--- config.mk ---
export PLATFORM = asap7
export DESIGN_NAME = qa_drv_fifo_to_host_flat
export DESIGN_NICKNAME = d
export VERILOG_FILES = /design/src/rtl/qa_drv_fifo_to_host_if.sv /design/src/rtl/qa_drv_fifo_to_host.sv /design/src/flat_wrapper.sv
export SDC_FILE = /design/constraint.sdc
export NUM_CORES = 1
export LEC_CHECK = 0
export ABC_AREA = 1
export BUFFER_PORTS_ARGS = -buffer_cell BUFx2_ASAP7_75t_R
export CAP_MARGIN = 20
export CORE_ASPECT_RATIO = 0.9
export CORE_MARGIN = 0.75
export CORE_UTILIZATION = 45
export CORNER = TC
export CTS_CLUSTER_SIZE = 12
export DETAILED_ROUTE_END_ITERATION = 12
export PLACE_DENSITY = 0.78
export SLEW_MARGIN = 10
export SYNTH_ARGS = -nofsm -noshare
export SYNTH_HDL_FRONTEND = slang
export SYNTH_SLANG_ARGS = --single-unit
--- constraint.sdc ---
# times in ps, capacitances in fF
create_clock -name clk -period 625 [get_ports clk]
set_input_delay 125 -clock clk [delete_from_list [all_inputs] [get_ports clk]]
set_output_delay 125 -clock clk [all_outputs]
set_load 1 [all_outputs]
--- src/rtl/qa_drv_fifo_to_host_if.sv ---
// Host-side write channel of the FIFO-to-host driver: line write request/header,
// the arbiter grant and the write-response stream.
interface qa_drv_fifo_to_host_if #(
    parameter int CACHE_WIDTH = 512,
    parameter int ADDR_WIDTH  = 32,
    parameter int MDATA_WIDTH = 12
);
    logic                   write_request;
    logic                   read_request;
    logic [3:0]             write_req_type;
    logic [ADDR_WIDTH-1:0]  write_addr;
    logic [MDATA_WIDTH-1:0] write_mdata;
    logic [CACHE_WIDTH-1:0] write_data;
    logic                   writer_grant;
    logic                   rx1_wrvalid;
    logic [MDATA_WIDTH-1:0] rx1_mdata;

    modport master (
        output write_request, read_request, write_req_type, write_addr, write_mdata, write_data,
        input  writer_grant, rx1_wrvalid, rx1_mdata
    );

    modport slave (
        input  write_request, read_request, write_req_type, write_addr, write_mdata, write_data,
        output writer_grant, rx1_wrvalid, rx1_mdata
    );
endinterface

--- src/rtl/qa_drv_fifo_to_host.sv ---
// FPGA-to-host FIFO channel driver: packs UMF messages into cache lines and writes
// them into a host ring, publishing the newest line only once all writes are acknowledged.
module qa_drv_fifo_to_host #(
    parameter int              CACHE_WIDTH     = 512,
    parameter int              UMF_WIDTH       = 128,
    parameter int              MAX_OUTSTANDING = 8,
    parameter int              IDX_WIDTH       = 4,
    parameter int              ADDR_WIDTH      = 32,
    parameter int              MDATA_WIDTH     = 12,
    parameter logic [3:0]      REQ_WR_LINE     = 4'h2,
    parameter logic [11:0]     FIFO_WR_MDATA   = 12'h0A5
) (
    input  logic                  clk,
    input  logic                  resetb,
    qa_drv_fifo_to_host_if.master host,
    input  logic [UMF_WIDTH-1:0]  tx_data,
    input  logic [15:0]           tx_num_chunks,
    input  logic                  tx_enable,
    output logic                  tx_rdy,
    input  logic [ADDR_WIDTH-1:0] csr_afu_write_frame,
    input  logic [IDX_WIDTH-1:0]  oldest_write_line_idx,
    output logic [IDX_WIDTH-1:0]  newest_write_line_idx,
    output logic [1:0]            dbg_state,
    output logic [15:0]           dbg_num_writes
);
    localparam int CHUNKS = CACHE_WIDTH / UMF_WIDTH;
    localparam int CIDX_W = $clog2(CHUNKS);
    localparam int OUT_W  = $clog2(MAX_OUTSTANDING + 1);

    typedef enum logic [1:0] {
        ST_NEW_MESSAGE = 2'd0,
        ST_FILL        = 2'd1,
        ST_WRITE       = 2'd2
    } state_e;

    state_e                             state_q, state_d;
    logic [CHUNKS-1:0][UMF_WIDTH-1:0]   line_q, line_d;
    logic [15:0]                        remaining_q, remaining_d;
    logic [CIDX_W-1:0]                  chunk_idx_q, chunk_idx_d;
    logic [IDX_WIDTH-1:0]               next_idx_q, next_idx_d;
    logic [OUT_W-1:0]                   outstanding_q, outstanding_d;
    logic [IDX_WIDTH-1:0]               newest_q, newest_d;
    logic [15:0]                        dbg_writes_q, dbg_writes_d;

    logic                 ack_s;
    logic                 can_issue_s;
    logic                 write_req_s;
    logic                 grant_s;
    logic [IDX_WIDTH-1:0] idx_plus1_s;

    // Ring/credit gating, packing FSM and outstanding-write accounting.
    always_comb begin
        state_d       = state_q;
        line_d        = line_q;
        remaining_d   = remaining_q;
        chunk_idx_d   = chunk_idx_q;
        next_idx_d    = next_idx_q;
        outstanding_d = outstanding_q;
        newest_d      = newest_q;
        dbg_writes_d  = dbg_writes_q;

        ack_s       = host.rx1_wrvalid && (host.rx1_mdata == FIFO_WR_MDATA[MDATA_WIDTH-1:0]);
        idx_plus1_s = next_idx_q + {{(IDX_WIDTH-1){1'b0}}, 1'b1};
        // One ring slot stays empty so a full ring is distinguishable from an empty one.
        can_issue_s = (idx_plus1_s != oldest_write_line_idx) &&
                      (outstanding_q < OUT_W'(MAX_OUTSTANDING));
        write_req_s = (state_q == ST_WRITE) && can_issue_s;
        grant_s     = write_req_s && host.writer_grant;

        case (state_q)
            ST_NEW_MESSAGE: begin
                if (tx_enable) begin
                    line_d      = '0;
                    line_d[0]   = UMF_WIDTH'(tx_num_chunks);
                    line_d[1]   = tx_data;
                    remaining_d = tx_num_chunks - 16'd1;
                    chunk_idx_d = CIDX_W'(2);
                    if (tx_num_chunks == 16'd1) begin
                        state_d = ST_WRITE;
                    end else begin
                        state_d = ST_FILL;
                    end
                end else begin
                    state_d = ST_NEW_MESSAGE;
                end
            end
            ST_FILL: begin
                if (tx_enable) begin
                    line_d[chunk_idx_q] = tx_data;
                    remaining_d         = remaining_q - 16'd1;
                    chunk_idx_d         = chunk_idx_q + {{(CIDX_W-1){1'b0}}, 1'b1};
                    if ((remaining_q == 16'd1) || (chunk_idx_q == CIDX_W'(CHUNKS - 1))) begin
                        state_d = ST_WRITE;
                    end else begin
                        state_d = ST_FILL;
                    end
                end else begin
                    state_d = ST_FILL;
                end
            end
            ST_WRITE: begin
                if (grant_s) begin
                    line_d       = '0;
                    next_idx_d   = idx_plus1_s;
                    dbg_writes_d = dbg_writes_q + 16'd1;
                    chunk_idx_d  = '0;
                    if (remaining_q == 16'd0) begin
                        state_d = ST_NEW_MESSAGE;
                    end else begin
                        state_d = ST_FILL;
                    end
                end else begin
                    state_d = ST_WRITE;
                end
            end
            default: begin
                state_d = ST_NEW_MESSAGE;
            end
        endcase

        case ({grant_s, ack_s})
            2'b10:   outstanding_d = outstanding_q + {{(OUT_W-1){1'b0}}, 1'b1};
            2'b01:   outstanding_d = (outstanding_q == '0) ? outstanding_q
                                   : outstanding_q - {{(OUT_W-1){1'b0}}, 1'b1};
            default: outstanding_d = outstanding_q;
        endcase

        // Fence: the host only ever sees lines whose writes have all been acknowledged.
        if (outstanding_d == '0) begin
            newest_d = next_idx_q;
        end else begin
            newest_d = newest_q;
        end
    end

    // State register with synchronous active-low reset.
    always_ff @(posedge clk) begin
        if (!resetb) begin
            state_q       <= ST_NEW_MESSAGE;
            line_q        <= '0;
            remaining_q   <= 16'd0;
            chunk_idx_q   <= '0;
            next_idx_q    <= '0;
            outstanding_q <= '0;
            newest_q      <= '0;
            dbg_writes_q  <= 16'd0;
        end else begin
            state_q       <= state_d;
            line_q        <= line_d;
            remaining_q   <= remaining_d;
            chunk_idx_q   <= chunk_idx_d;
            next_idx_q    <= next_idx_d;
            outstanding_q <= outstanding_d;
            newest_q      <= newest_d;
            dbg_writes_q  <= dbg_writes_d;
        end
    end

    assign tx_rdy                = (state_q != ST_WRITE);
    assign host.write_request    = write_req_s;
    assign host.read_request     = 1'b0;
    assign host.write_req_type   = REQ_WR_LINE;
    assign host.write_addr       = csr_afu_write_frame + ADDR_WIDTH'(next_idx_q);
    assign host.write_mdata      = FIFO_WR_MDATA[MDATA_WIDTH-1:0];
    assign host.write_data       = line_q;
    assign newest_write_line_idx = newest_q;
    assign dbg_state             = state_q;
    assign dbg_num_writes        = dbg_writes_q;

    qa_drv_fifo_to_host_chk u_chk (
        .clk               (clk),
        .resetb            (resetb),
        .tx_enable         (tx_enable),
        .tx_rdy            (tx_rdy),
        .new_msg           (state_q == ST_NEW_MESSAGE),
        .tx_num_chunks     (tx_num_chunks),
        .writer_grant      (host.writer_grant),
        .write_request     (write_req_s),
        .ack               (ack_s),
        .outstanding_zero  (outstanding_q == '0)
    );
endmodule

// Protocol checker for the driver: illegal client pushes, spurious grants and responses.
module qa_drv_fifo_to_host_chk (
    input logic        clk,
    input logic        resetb,
    input logic        tx_enable,
    input logic        tx_rdy,
    input logic        new_msg,
    input logic [15:0] tx_num_chunks,
    input logic        writer_grant,
    input logic        write_request,
    input logic        ack,
    input logic        outstanding_zero
);
    a_tx_when_rdy: assert property (@(posedge clk) disable iff (!resetb) tx_enable |-> tx_rdy)
        else $fatal(1, "tx_enable while tx_rdy low");
    a_grant_req: assert property (@(posedge clk) disable iff (!resetb) writer_grant |-> write_request)
        else $fatal(1, "writer_grant without request");
    a_num_nonzero: assert property (@(posedge clk) disable iff (!resetb)
        (tx_enable && new_msg) |-> (tx_num_chunks != 16'd0))
        else $fatal(1, "tx_num_chunks zero at message start");
    a_ack_outstanding: assert property (@(posedge clk) disable iff (!resetb) ack |-> !outstanding_zero)
        else $fatal(1, "write response with nothing outstanding");
endmodule

--- src/flat_wrapper.sv ---
// flat-port wrapper written by rule: the top's interface ports become plain ports
module qa_drv_fifo_to_host_flat 
#(
    parameter int              CACHE_WIDTH     = 512,
    parameter int              UMF_WIDTH       = 128,
    parameter int              MAX_OUTSTANDING = 8,
    parameter int              IDX_WIDTH       = 4,
    parameter int              ADDR_WIDTH      = 32,
    parameter int              MDATA_WIDTH     = 12,
    parameter logic [3:0]      REQ_WR_LINE     = 4'h2,
    parameter logic [11:0]     FIFO_WR_MDATA   = 12'h0A5
)
  (clk, resetb, tx_data, tx_num_chunks, tx_enable, tx_rdy, csr_afu_write_frame, oldest_write_line_idx, newest_write_line_idx, dbg_state, dbg_num_writes, host_write_request, host_read_request, host_write_req_type, host_write_addr, host_write_mdata, host_write_data, host_writer_grant, host_rx1_wrvalid, host_rx1_mdata);
  qa_drv_fifo_to_host_if #(.CACHE_WIDTH(CACHE_WIDTH), .ADDR_WIDTH(ADDR_WIDTH), .MDATA_WIDTH(MDATA_WIDTH)) host_i ();
  input  logic clk;
  input  logic resetb;
  input  logic [UMF_WIDTH-1:0] tx_data;
  input  logic [15:0] tx_num_chunks;
  input  logic tx_enable;
  output logic tx_rdy;
  input  logic [ADDR_WIDTH-1:0] csr_afu_write_frame;
  input  logic [IDX_WIDTH-1:0] oldest_write_line_idx;
  output logic [IDX_WIDTH-1:0] newest_write_line_idx;
  output logic [1:0] dbg_state;
  output logic [15:0] dbg_num_writes;
  output wire logic [$bits(host_i.write_request)-1:0] host_write_request;
  output wire logic [$bits(host_i.read_request)-1:0] host_read_request;
  output wire logic [$bits(host_i.write_req_type)-1:0] host_write_req_type;
  output wire logic [$bits(host_i.write_addr)-1:0] host_write_addr;
  output wire logic [$bits(host_i.write_mdata)-1:0] host_write_mdata;
  output wire logic [$bits(host_i.write_data)-1:0] host_write_data;
  input wire logic [$bits(host_i.writer_grant)-1:0] host_writer_grant;
  input wire logic [$bits(host_i.rx1_wrvalid)-1:0] host_rx1_wrvalid;
  input wire logic [$bits(host_i.rx1_mdata)-1:0] host_rx1_mdata;
  assign host_write_request = host_i.write_request;
  assign host_read_request = host_i.read_request;
  assign host_write_req_type = host_i.write_req_type;
  assign host_write_addr = host_i.write_addr;
  assign host_write_mdata = host_i.write_mdata;
  assign host_write_data = host_i.write_data;
  assign host_i.writer_grant = host_writer_grant;
  assign host_i.rx1_wrvalid = host_rx1_wrvalid;
  assign host_i.rx1_mdata = host_rx1_mdata;
  qa_drv_fifo_to_host #(.CACHE_WIDTH(CACHE_WIDTH), .UMF_WIDTH(UMF_WIDTH), .MAX_OUTSTANDING(MAX_OUTSTANDING), .IDX_WIDTH(IDX_WIDTH), .ADDR_WIDTH(ADDR_WIDTH), .MDATA_WIDTH(MDATA_WIDTH), .REQ_WR_LINE(REQ_WR_LINE), .FIFO_WR_MDATA(FIFO_WR_MDATA)) u_core (.clk(clk), .resetb(resetb), .host(host_i), .tx_data(tx_data), .tx_num_chunks(tx_num_chunks), .tx_enable(tx_enable), .tx_rdy(tx_rdy), .csr_afu_write_frame(csr_afu_write_frame), .oldest_write_line_idx(oldest_write_line_idx), .newest_write_line_idx(newest_write_line_idx), .dbg_state(dbg_state), .dbg_num_writes(dbg_num_writes));
endmodule
--- asap7_excerpts/config.mk ---
# Excerpt of asap7/config.mk
# The design's config.mk overrides what is set with ?=.
export DONT_USE_CELLS          = *x1p*_ASAP7* *xp*_ASAP7*
export DONT_USE_CELLS          += SDF* ICG*
export PLACE_DENSITY ?= 0.60
export MIN_ROUTING_LAYER       ?= M2
export MIN_CLK_ROUTING_LAYER   ?= M4
export MAX_ROUTING_LAYER       ?= M7
--- asap7_excerpts/tech.lef ---
# Excerpt of asap7/lef/asap7_tech_1x_201209.lef
LAYER M2
  TYPE ROUTING ;
  DIRECTION HORIZONTAL ;
  WIDTH 0.018 ;
  PITCH 0.045 0.036 ;
END M2
LAYER M3
  TYPE ROUTING ;
  DIRECTION VERTICAL ;
  PITCH 0.036 ;
  WIDTH 0.018 ;
END M3
LAYER M4
  TYPE ROUTING ;
  DIRECTION HORIZONTAL ;
  PITCH 0.048 ;
  WIDTH 0.024 ;
END M4
LAYER M5
  TYPE ROUTING ;
  DIRECTION VERTICAL ;
  PITCH 0.048 ;
  WIDTH 0.024 ;
END M5
LAYER M6
  TYPE ROUTING ;
  DIRECTION HORIZONTAL ;
  PITCH 0.064 ;
  WIDTH 0.032 ;
END M6
LAYER M7
  TYPE ROUTING ;
  DIRECTION VERTICAL ;
  PITCH 0.064 ;
  WIDTH 0.032 ;
  TYPE ROUTING ;
  DIRECTION VERTICAL ;
END M7
# Excerpt of asap7/lef/asap7sc7p5t_28_R_1x_220121a.lef
SITE asap7sc7p5t
  CLASS CORE ;
  SIZE 0.054 BY 0.270 ;
END asap7sc7p5t
--- asap7_excerpts/setRC.tcl ---
# Excerpt of asap7/setRC.tcl
# Resistance in kohm and capacitance in fF, per um of wire. Final timing uses extracted values instead.
set_layer_rc -layer M2 -resistance 4.62311E-02 -capacitance 1.84542E-01
set_layer_rc -layer M3 -resistance 3.63251E-02 -capacitance 1.53955E-01
set_layer_rc -layer M4 -resistance 2.03083E-02 -capacitance 1.89434E-01
set_layer_rc -layer M5 -resistance 1.93005E-02 -capacitance 1.71593E-01
set_layer_rc -layer M6 -resistance 1.18619E-02 -capacitance 1.76146E-01
set_layer_rc -layer M7 -resistance 1.25311E-02 -capacitance 1.47030E-01
set_wire_rc -signal -resistance 3.23151E-02 -capacitance 1.73323E-01
set_wire_rc -clock -resistance 5.13971E-02 -capacitance 1.44549E-01
--- asap7_excerpts/cells.lib ---
/* Parts of the Liberty data used for synthesis and timing (excerpt, values as in the source). It
   holds, for a selection of cell families, the type with the most total area after synthesis of the
   first run. It also covers part of the worst setup path after synthesis of the first run. Delay
   tables are given for some arcs of that path, cut to the rows and columns near its slews and
   loads. Of an arc's conditions, only those that set its delay on the path are kept. All files have
   the units and conditions of the first. Other cells, attributes and tables are omitted. */
/* asap7/lib/NLDM/asap7sc7p5t_AO_RVT_TT_nldm_211120.lib.gz */
library (asap7sc7p5t_AO_RVT_TT_nldm_211120) {
  delay_model : table_lookup;
  capacitive_load_unit (1,ff);
  leakage_power_unit : "1pW";
  time_unit : "1ps";
  voltage_unit : "1V";
  nom_temperature : 25;
  nom_voltage : 0.7;
  operating_conditions (PVT_0P7V_25C) {
    process : 1;
    temperature : 25;
    voltage : 0.7;
  }
  cell (AO21x1_ASAP7_75t_R) {
    area : 0.08748;
    leakage_power () {
      value : 121.333;
    }
    pin (Y) {
      direction : output;
      function : "(A1 * A2) + (B)";
    }
    pin (A1) {
      direction : input;
      capacitance : 0.556025;
    }
    pin (A2) {
      direction : input;
      capacitance : 0.57002;
    }
    pin (B) {
      direction : input;
      capacitance : 0.570737;
    }
  }
}
/* asap7/lib/NLDM/asap7sc7p5t_OA_RVT_TT_nldm_211120.lib.gz */
library (asap7sc7p5t_OA_RVT_TT_nldm_211120) {
  cell (OA21x2_ASAP7_75t_R) {
    area : 0.10206;
    leakage_power () {
      value : 177.822;
    }
    pin (Y) {
      direction : output;
      function : "(A1 * B) + (A2 * B)";
    }
    pin (A1) {
      direction : input;
      capacitance : 0.554684;
    }
    pin (A2) {
      direction : input;
      capacitance : 0.584891;
    }
    pin (B) {
      direction : input;
      capacitance : 0.572654;
    }
  }
}
/* asap7/lib/NLDM/asap7sc7p5t_SEQ_RVT_TT_nldm_220123.lib */
library (asap7sc7p5t_SEQ_RVT_TT_nldm_220123) {
  cell (DFFHQNx1_ASAP7_75t_R) {
    area : 0.2916;
    leakage_power () {
      value : 229.737;
    }
    pin (QN) {
      direction : output;
      function : "IQN";
    }
    pin (CLK) {
      direction : input;
      capacitance : 0.474736;
    }
    pin (D) {
      direction : input;
      capacitance : 0.558822;
    }
    ff (IQN,IQNN) {
      clocked_on : "CLK";
      next_state : "!D";
    }
  }
}
/* asap7/lib/NLDM/asap7sc7p5t_SIMPLE_RVT_TT_nldm_211120.lib.gz */
library (asap7sc7p5t_SIMPLE_RVT_TT_nldm_211120) {
  lu_table_template (delay_template_7x7_x1) {
    variable_1 : input_net_transition;
    variable_2 : total_output_net_capacitance;
  }
  cell (AND2x2_ASAP7_75t_R) {
    area : 0.08748;
    pin (Y) {
      direction : output;
      function : "(A * B)";
      timing () {
        related_pin : "A";
        timing_sense : positive_unate;
        timing_type : combinational;
        cell_rise (delay_template_7x7_x1) {
          index_1 ("5, 10");
          index_2 ("1.44, 2.88");
          values ( \
            "19.6216, 23.2398", \
            "20.8447, 24.452" \
          );
        }
      }
    }
    pin (A) {
      direction : input;
      capacitance : 0.483326;
    }
    pin (B) {
      direction : input;
      capacitance : 0.526322;
    }
  }
  cell (AND3x1_ASAP7_75t_R) {
    area : 0.08748;
    leakage_power () {
      value : 100.76;
    }
    pin (Y) {
      direction : output;
      function : "(A * B * C)";
    }
    pin (A) {
      direction : input;
      capacitance : 0.589755;
    }
    pin (B) {
      direction : input;
      capacitance : 0.553015;
    }
    pin (C) {
      direction : input;
      capacitance : 0.55229;
    }
  }
  cell (NAND2x1_ASAP7_75t_R) {
    area : 0.08748;
    pin (Y) {
      direction : output;
      function : "(!A) + (!B)";
      timing () {
        related_pin : "B";
        timing_sense : negative_unate;
        timing_type : combinational;
        cell_rise (delay_template_7x7_x1) {
          index_1 ("10, 20, 40");
          index_2 ("1.44, 2.88");
          values ( \
            "13.1686, 19.0423", \
            "16.7799, 22.6515", \
            "22.5123, 29.8862" \
          );
        }
      }
    }
    pin (A) {
      direction : input;
      capacitance : 0.990183;
    }
    pin (B) {
      direction : input;
      capacitance : 0.990331;
    }
  }
  cell (NOR2x1_ASAP7_75t_R) {
    area : 0.08748;
    pin (Y) {
      direction : output;
      function : "(!A * !B)";
      timing () {
        related_pin : "B";
        timing_sense : negative_unate;
        timing_type : combinational;
        cell_rise (delay_template_7x7_x1) {
          index_1 ("5, 10, 20, 40, 80");
          index_2 ("1.44, 2.88, 5.76");
          values ( \
            "11.1629, 16.8677, 28.0452", \
            "12.7294, 18.3724, 29.6078", \
            "15.8252, 21.623, 32.8967", \
            "20.4139, 27.8606, 39.4473", \
            "26.358, 36.3008, 51.8688" \
          );
        }
      }
    }
    pin (A) {
      direction : input;
      capacitance : 1.00136;
    }
    pin (B) {
      direction : input;
      capacitance : 1.01718;
    }
  }
  cell (OR3x1_ASAP7_75t_R) {
    area : 0.08748;
    pin (Y) {
      direction : output;
      function : "(A) + (B) + (C)";
      timing () {
        related_pin : "C";
        timing_sense : positive_unate;
        timing_type : combinational;
        cell_fall (delay_template_7x7_x1) {
          index_1 ("10, 20, 40");
          index_2 ("0.72, 1.44, 2.88");
          values ( \
            "29.074, 32.6708, 38.621", \
            "31.1625, 34.7543, 40.6799", \
            "34.8504, 38.4776, 44.4442" \
          );
        }
      }
    }
    pin (A) {
      direction : input;
      capacitance : 0.591509;
    }
    pin (B) {
      direction : input;
      capacitance : 0.553062;
    }
    pin (C) {
      direction : input;
      capacitance : 0.553348;
    }
  }
  cell (XOR2x2_ASAP7_75t_R) {
    area : 0.16038;
    pin (Y) {
      direction : output;
      function : "(A * !B) + (!A * B)";
      timing () {
        related_pin : "A";
        timing_sense : negative_unate;
        timing_type : combinational;
        when : "B";
        cell_fall (delay_template_7x7_x1) {
          index_1 ("20, 40");
          index_2 ("1.44, 2.88");
          values ( \
            "30.4971, 33.4898", \
            "34.4458, 37.431" \
          );
        }
      }
    }
    pin (A) {
      direction : input;
      capacitance : 0.920837;
    }
    pin (B) {
      direction : input;
      capacitance : 0.972031;
    }
  }
}
# Cells and area after synthesis of the first run, for the excerpt's cell types
# synth_cell_usage
lib_cell,count,area_um2
DFFHQNx1,560,163.296
OA21x2,762,77.770
AO21x1,533,46.627
AND3x1,337,29.481
NOR2x1,131,11.460
XOR2x2,36,5.774
NAND2x1,54,4.724
AND2x2,28,2.449
OR3x1,25,2.187
other types (30),1437,108.869
all cells,3903,452.636

# Slew, load and delay along the worst setup path after synthesis of the first run
# No wires, ideal clock.
# synth_path_start
path_kind,input to output
input_arrival_ps,125.0
# synth_arcs
lib_cell,arc,edges,in_slew_ps,fanout,output_load_fF,arc_delay_ps
AND2x2,A to Y,rise to rise,0.0,2,2.06,20.0
FAx1,CI to CON,rise to fall,14.5,2,1.52,21.9
OR3x1,C to Y,fall to fall,32.6,1,0.99,34.8
NAND2x1,B to Y,fall to rise,14.1,2,1.83,16.2
NAND2x1,B to Y,rise to fall,23.0,2,1.94,15.4
NOR2x1,B to Y,fall to rise,18.5,5,3.37,23.1
AND3x2,A to Y,rise to rise,34.4,6,4.58,43.5
NAND2x1,B to Y,rise to fall,28.3,5,4.73,25.7
NOR2x1,B to Y,fall to rise,35.2,3,2.42,24.1
AND3x1,A to Y,rise to rise,30.8,2,1.80,34.1
XOR2x2,A to Y,rise to fall,22.3,1,1.00,30.0
# synth_path_end
t_arrival_ps,413.8
t_required_ps,500.0
path_slack_ps,86.2

==> run_results.csv, run 1 <==
group,metric,value,unit
timing,fin_skew,13.8,ps
place,port_buffers,764,
cts,cts-hold-fix-buffers,0,
drt,wl_m2,4700,um
timing,fmax,1.64,GHz
drt,postRouteAntennaNets,0,
drt,avgViaCountPerCell,8.43,
layout,drive_gt1_frac,0.452,
timing,worst_pin_slew,297,ps
power,irDropWorstVdd,2970,uV
layout,utilization,0.517,
place,place_area,496,um^2
power,p_per_area,5510,nW/um^2
place,gp_congestion,0.624,
floorplanning,die_w,34.9,um
global_route,grtUsageTotal,0.142,
synthesis,yosysSeqAreaShare,0.361,
place,place_inst,4628,
setup_path,crit_path_start_kind,"flop",
cts,cts_tree,"built",
synthesis,syn_area,453,um^2
cts,insertion_delay,106,ps
power,p_leak,491,nW
drt,wl_m4,2230,um
synthesis,synth_top_cell_area_share,0.361,
floorplanning,core.rowCount,111,
power,pwr-share-seq,0.411,
synthesis,ys.warnings.count,1,
outcome,status,"completed",
layout,fin_cells,4705,
drt,firstDrtPassIters,5,
floorplanning,initial_core_util,0.453,
power,pwr-share-clk,0.347,
place,dp_hpwl,9030,um
power,total_power,0.00285,W
synthesis,synth.most_common_cell,"OA21x2",
global_route,grt_pass1_wl,20000,um
setup_path,end_kind,"output port",
setup_path,cp_max_fo,8,
drt,vias,39700,
synthesis,ys_seq_elements,560,
power,swShare,0.281,
synthesis,yosys-top-cells-area,"DFFHQNx1 (36%), OA21x2 (17%), AO21x1 (10%), AND3x1 (6.5%), OA211x2 (6.4%)",
timing,slew_violations,0,
floorplanning,die_h,31.6,um
global_route,grt_max_degree,200,
timing,rsz0062_at_grt,"false",
floorplanning,design.die.area,1100,um^2
hold_path,hold_path_class,"primary input to flop",
power,combPwrFrac,0.242,
setup_path,cp.required,500,ps
synthesis,synthDistinctLibCells,39,
drt,routed_wl,13800,um
timing,final-setup-viol-count,0,
synthesis,synth_flop_cell,"DFFHQNx1",
cts,cts_root_buffer,"BUFx8",
synthesis,synth_common_cells,"OA21x2 (762), INVx1 (600), DFFHQNx1 (560)",
timing,timing.final.crit_share,0.974,
power,switchingPower,0.000802,W
floorplanning,io_pins,782,
power,p_int,0.00205,W
layout,final_nets,4614,
timing,period_needed,609,ps
cts,clock_path_buffers,3,
synthesis,async_flop_share,0,
global_route,grt_overflow_total,0,
run,cap_violations,0,
synthesis,postSynthCellCount,3903,
timing,slew_headroom,0.0712,
drt,drt_iter0_markers,1092,
cts,clkTransAtPathRegs,14,ps
global_route,grt_pass1_vias,33400,
setup_path,path_class,"flop to output port",
timing,final.setup.tns,0,ps
floorplanning,core_area,1000,um^2
layout,fin_area,517,um^2
drt,m3_wirelength,6260,um
cts,h-tree-depth,2,
cts,cts_made_buffers,52,
cts,cts_sinks,560,
layout,area_growth,14.3,%
drt,drcViolationCount,0,
layout,diodes,0,
drt,wl_per_cell,2.92,um
synthesis,synth.avg_cell_area,0.116,um^2
synthesis,synth_top_area_cell,"DFFHQNx1",
setup_path,critPathArrivalTime,484,ps
timing,hold_viol,0,
## flip-flops by register name, summed over array words and instances (netlist names)
register and cells:
u_core.outstanding_q 4, u_core.newest_write_line_idx 4, u_core.remaining_q 16, u_core.next_idx_q 4, u_core.dbg_state 2, u_core.chunk_idx_q 2
u_core.dbg_num_writes 16, u_core.host.write_data 512
## critical path, stage by stage (launching register included)
cell      delay, ps
DFFHQNx2         81
INVx3            32
NAND2x1          16
MAJx2            29
NAND2x1          20
NAND2x1          18
NOR2x1           18
AND3x4           34
NAND2x1          15
NOR2x1           22
AND3x2           39
XOR2x2           29
BUFx2            20
## area by class of cell
cell class	instances	area [um^2]
sequential	560	163
clock buffer	62	16.9
clock inverter	3	0.365
tie	17	0.744
inverter	604	26.7
timing repair buffer	829	67.1
tap	278	8.11
multi-input combinational	2352	234
fill	4967	483
## cell families after synthesis
| group | after synthesis | synth area share |
|---|---|---|
| and+or+nand+nor | 627 | 0.126 |
| DFF | 560 | 0.361 |
| AOI/OAI and AO/OA | 1677 | 0.374 |
| adders and majority gates | 2 | 0.000741 |
| xor gates and xnor gates | 46 | 0.0163 |
| buffers and inverters | 989 | 0.122 |
| other | 2 | 0.000193 |
## power groups by stage
stage	clock network [W]	logic [W]	registers (W)
CTS	0.000987	0.000674	0.00117
floorplan	0	0.000510	0.00120
finish	0.000990	0.000690	0.00117
global placement	0	0.000667	0.00120
global route	0.00102	0.000715	0.00117
detailed placement	0	0.000671	0.00120
## per-stage QoR
step                      setup WS (ps)  hold slack [ps]
after global routing               2.94             53.8
final                              16.1             61.3
after detailed placement           35.8             60.3
after global placement             40.2             60.6
after CTS                          4.13             52.2
after floorplan                    86.2             58.0
## cells in the final DEF, fill, tap and decap left out, types with 4 or more instances in the layout
| cell | Yosys | final |
|---|---|---|
| AND4x1 | 17 | 17 |
| TIELOx1 | 1 | 12 |
| AND5x1 | 8 | 8 |
| OR3x1 | 25 | 25 |
| NOR2x2 | 4 | 4 |
| BUFx3 | 29 | 29 |
| INVx1 | 600 | 596 |
| BUFx16f | 0 | 48 |
| TIEHIx1 | 1 | 5 |
| AO32x1 | 81 | 81 |
| BUFx6f | 2 | 16 |
| XOR2x2 | 36 | 36 |
| NAND2x1 | 54 | 54 |
| NAND3x1 | 13 | 13 |
| NOR3x1 | 5 | 4 |
| AO21x1 | 533 | 533 |
| BUFx2 | 349 | 772 |
| OAI21x1 | 15 | 15 |
| OA211x2 | 248 | 248 |
| OA21x2 | 762 | 762 |
| NOR2x1 | 131 | 131 |
| AOI21x1 | 32 | 32 |
| BUFx24 | 0 | 10 |
| DFFHQNx1 | 560 | 556 |
| AND3x1 | 337 | 336 |
| XNOR2x2 | 10 | 10 |
| AND2x2 | 28 | 28 |
| BUFx10 | 0 | 10 |
| BUFx8 | 0 | 6 |
## final timing paths
check | from | end | slack (ps) | cells past startpoint
hold / removal | tx_enable | u_core.dbg_state[1]$_SDFF_PN0_ | 61 | 3
setup reg to reg | u_core.next_idx_q[3]$_SDFFE_PN0P_ | u_core.host.write_data[84]$_SDFFE_PN0P_ | 66 | 11
hold reg to reg | u_core.dbg_num_writes[9]$_SDFFE_PN0P_ | u_core.dbg_num_writes[9]$_SDFFE_PN0P_ | 61 | 1
setup / recovery | u_core.next_idx_q[2]$_SDFFE_PN0P_ | host_write_addr[28] | 16 | 12
## routing by layer
metal	part of all wire	vias to the layer above	GRT usage
M7	0	-	0
M6	0	0	0
M5	0.042	2	0.0323
M4	0.16	616	0.0624
M3	0.45	3825	0.267
M2	0.34	21000	0.337
M1	-	14300	-
## repair_timing
action,in CTS,in global routing
setup endpoints to repair,10,5
pin swaps,0,2
setup buffers,2,2
gates resized for setup,3,2
cloned,0,0
Power figures use the tool's default switching activity.
==> run 2, diff against run 1 <==
--- a/config.mk
+++ b/config.mk
@@ -14,6 +14,7 @@
 export CORNER = TC
 export CTS_CLUSTER_SIZE = 12
 export DETAILED_ROUTE_END_ITERATION = 12
+export GPL_TIMING_DRIVEN = 0
 export PLACE_DENSITY = 0.78
 export SLEW_MARGIN = 10
 export SYNTH_ARGS = -nofsm -noshare
==> run 2 against run 1 <==
Sequential power about the same. Final cell count increased by 6.8%. Global-route usage up 2.5 points. Largest cell class unchanged.
==> run_results.csv, run 2 (synthesized netlist as in run 1, its figures left out) <==
group,metric,value,unit
drt,vias,41500,
run,cap_violations,0,
power,p_per_area,5370,nW/um^2
cts,cts_made_buffers,52,
drt,drt_iter0_markers,1048,
timing,slew_headroom,0.569,
floorplanning,die_h,31.6,um
setup_path,cp_max_fo,4,
timing,hold_viol,0,
hold_path,hp-start,"u_core.dbg_num_writes[9]$_SDFFE_PN0P_",
drt,m3_wirelength,7160,um
timing,worst_pin_slew,138,ps
drt,drcViolationCount,0,
drt,firstDrtPassIters,5,
layout,area_growth,18.3,%
drt,avgViaCountPerCell,8.26,
timing,fmax,1.64,GHz
global_route,grtUsageTotal,0.167,
cts,cts-hold-fix-buffers,0,
place,port_buffers,763,
setup_path,crit_chain,"BUFx6f -> INVx3 -> AND2x4 -> FAx1 -> OR3x1 -> NAND2x1 -> NAND2x1 -> NOR2x2 -> BUFx3 -> AND5x2 -> AND3x1 -> XOR2x2 -> BUFx2",
cts,cts_root_buffer,"BUFx8",
timing,period_needed,609,ps
cts,cts_tree,"built",
cts,clkTransAtPathRegs,13,ps
floorplanning,core_area,1000,um^2
timing,timing.final.crit_share,0.974,
hold_path,hold_end,"u_core.dbg_num_writes[9]$_SDFFE_PN0P_",
floorplanning,die_w,34.9,um
drt,postRouteAntennaNets,0,
global_route,grt_overflow_total,0,
timing,final.setup.tns,0,ps
setup_path,end_kind,"output port",
place,gp_congestion,0.620,
setup_path,critPathMaxStageDelay,52,ps
setup_path,reg2reg_to,"u_core.host.write_data[246]$_SDFFE_PN0P_",
layout,final_common_cell,"BUFx2",
setup_path,r2r_cells,15,
global_route,grt_max_degree,14,
layout,layout_common_cells,"BUFx2 (1,112), OA21x2 (762), INVx1 (600)",
drt,wl_m2,5320,um
setup_path,critPathArrivalTime,484,ps
cts,clock_path_buffers,3,
power,p_leak,506,nW
layout,fin_area,536,um^2
cts,insertion_delay,108,ps
power,irDropWorstVdd,2660,uV
setup_path,r2r_start,"u_core.next_idx_q[0]$_SDFFE_PN0P_",
global_route,grt_pass1_vias,35600,
hold_path,hold_path_class,"flop to flop",
place,dp_hpwl,12200,um
setup_path,critPathMostFrequentCell,"NAND2x1",
setup_path,critPathSlowestCell,"DFFHQNx1",
timing,slew_violations,0,
setup_path,crit_path_start_kind,"flop",
layout,drive_gt1_frac,0.488,
drt,routed_wl,16100,um
layout,largest_reg_flops,512,
cts,h-tree-depth,2,
global_route,grt_pass1_wl,22300,um
layout,nFillCells,5365,
drt,wl_m4,2790,um
timing,rsz0062_at_grt,"false",
floorplanning,io_pins,782,
layout,final_nets,4944,
timing,fin_skew,15.6,ps
timing,final-setup-viol-count,0,
setup_path,path_buf_inv,4,
drt,wl_per_cell,3.20,um
floorplanning,design.die.area,1100,um^2
floorplanning,core.rowCount,111,
layout,diodes,0,
setup_path,cp.required,500,ps
cts,cts_sinks,560,
setup_path,path_class,"flop to output port",
setup_path,crit_family,"simple AND/OR/NAND/NOR gates",
hold_path,hold_path_depth,1,
place,place_area,517,um^2
outcome,status,"completed",
setup_path,worst-r2r-setup-slack,125,ps
floorplanning,initial_core_util,0.453,
## run 2: cell count changes in the layout (fill, tap and decap cells not counted), moves of 4 or more
| cell | previous run | this run |
|---|---|---|
| BUFx4f | 0 | 4 |
| BUFx2 | 772 | 1112 |
| DFFHQNx1 | 556 | 560 |
| BUFx3 | 29 | 40 |
| BUFx10 | 10 | 0 |
| BUFx6f | 16 | 3 |
| BUFx24 | 10 | 0 |
| INVx1 | 596 | 600 |
## run 2: repair_timing
action,4_1_cts,5_1_grt
endpoints found under the hold margin,0,0
gates resized for setup,7,5
setup endpoints to repair,19,12
pin swaps,9,9
setup buffers,7,4
## run 2: worst register-to-register path, stage delays in order (launching register included)
cell	delay [ps]
DFFHQNx1	52
BUFx6f	22
BUFx3	28
NOR2x2	25
NAND2x1	21
AOI21x1	17
NOR2x1	13
NAND2x1	16
OAI21x1	23
NOR2x2	23
NOR2x2	17
INVx2	46
BUFx2	73
BUFx2	49
AND3x1	32
OA21x2	22
## run 2: worst max-delay path by stage
stage / depth (start not counted) / start / endpoint / slack [ps]
6_report: 13 / u_core.next_idx_q[0]$_SDFFE_PN0P_ / host_write_addr[29] / 16
5_1_grt: 13 / u_core.next_idx_q[0]$_SDFFE_PN0P_ / host_write_addr[29] / 2
4_1_cts: 14 / u_core.next_idx_q[0]$_SDFFE_PN0P_ / host_write_addr[28] / 0.1
3_5_place_dp: 13 / csr_afu_write_frame[0] / host_write_addr[28] / 2
3_3_place_gp: 13 / csr_afu_write_frame[0] / host_write_addr[28] / 5
2_1_floorplan: 11 / csr_afu_write_frame[0] / host_write_addr[28] / 86
## run 2: metrics by stage
| step | cells | total power (W) | util | setup WS, ps | hold slack (ps) |
|---|---|---|---|---|---|
| 2_1_floorplan | 3918 | 0.00171 | - | 86.2 | 58.0 |
| 3_3_place_gp | 4959 | 0.00191 | 0.517 | 5.34 | 60.8 |
| 3_5_place_dp | 4959 | 0.00192 | 0.517 | 2.46 | 61.5 |
| 4_1_cts | 5022 | 0.00287 | 0.535 | 0.105 | 55.6 |
| 5_1_grt | 5026 | 0.00293 | 0.535 | 1.73 | 57.4 |
| 6_report | 5026 | 0.00288 | 0.535 | 16.0 | 61.6 |
## run 2: power breakdown
| part | internal, W | leakage, nW | switching, W |
|---|---|---|---|
| clock network | 0.000554 | 26.2 | 0.000419 |
| registers | 0.00115 | 126 | 0.0000243 |
| logic | 0.000345 | 353 | 0.000385 |
## run 2: area by class of cell
cell class | count | area (um^2) | area share
Tap cell | 278 | 8.11 | 0.0151
Sequential cell | 560 | 163 | 0.305
Multi-Input combinational cell | 2352 | 235 | 0.438
Clock buffer | 53 | 16.3 | 0.0304
Tie cell | 17 | 0.744 | 0.00139
Inverter | 604 | 26.5 | 0.0496
Buffer | 385 | 28.9 | 0.0539
Clock inverter | 3 | 0.365 | 0.000681
Timing Repair Buffer | 774 | 56.6 | 0.106
## run 2: metal layers
metal  vias to the layer above  track usage  part of all wire
M7                           -            0           0.00019
M6                           2            0           0.00025
M5                           8       0.0480             0.051
M4                         745       0.0851              0.17
M3                        4131        0.318              0.44
M2                       21700        0.369              0.33
M1                       14900            -                 -
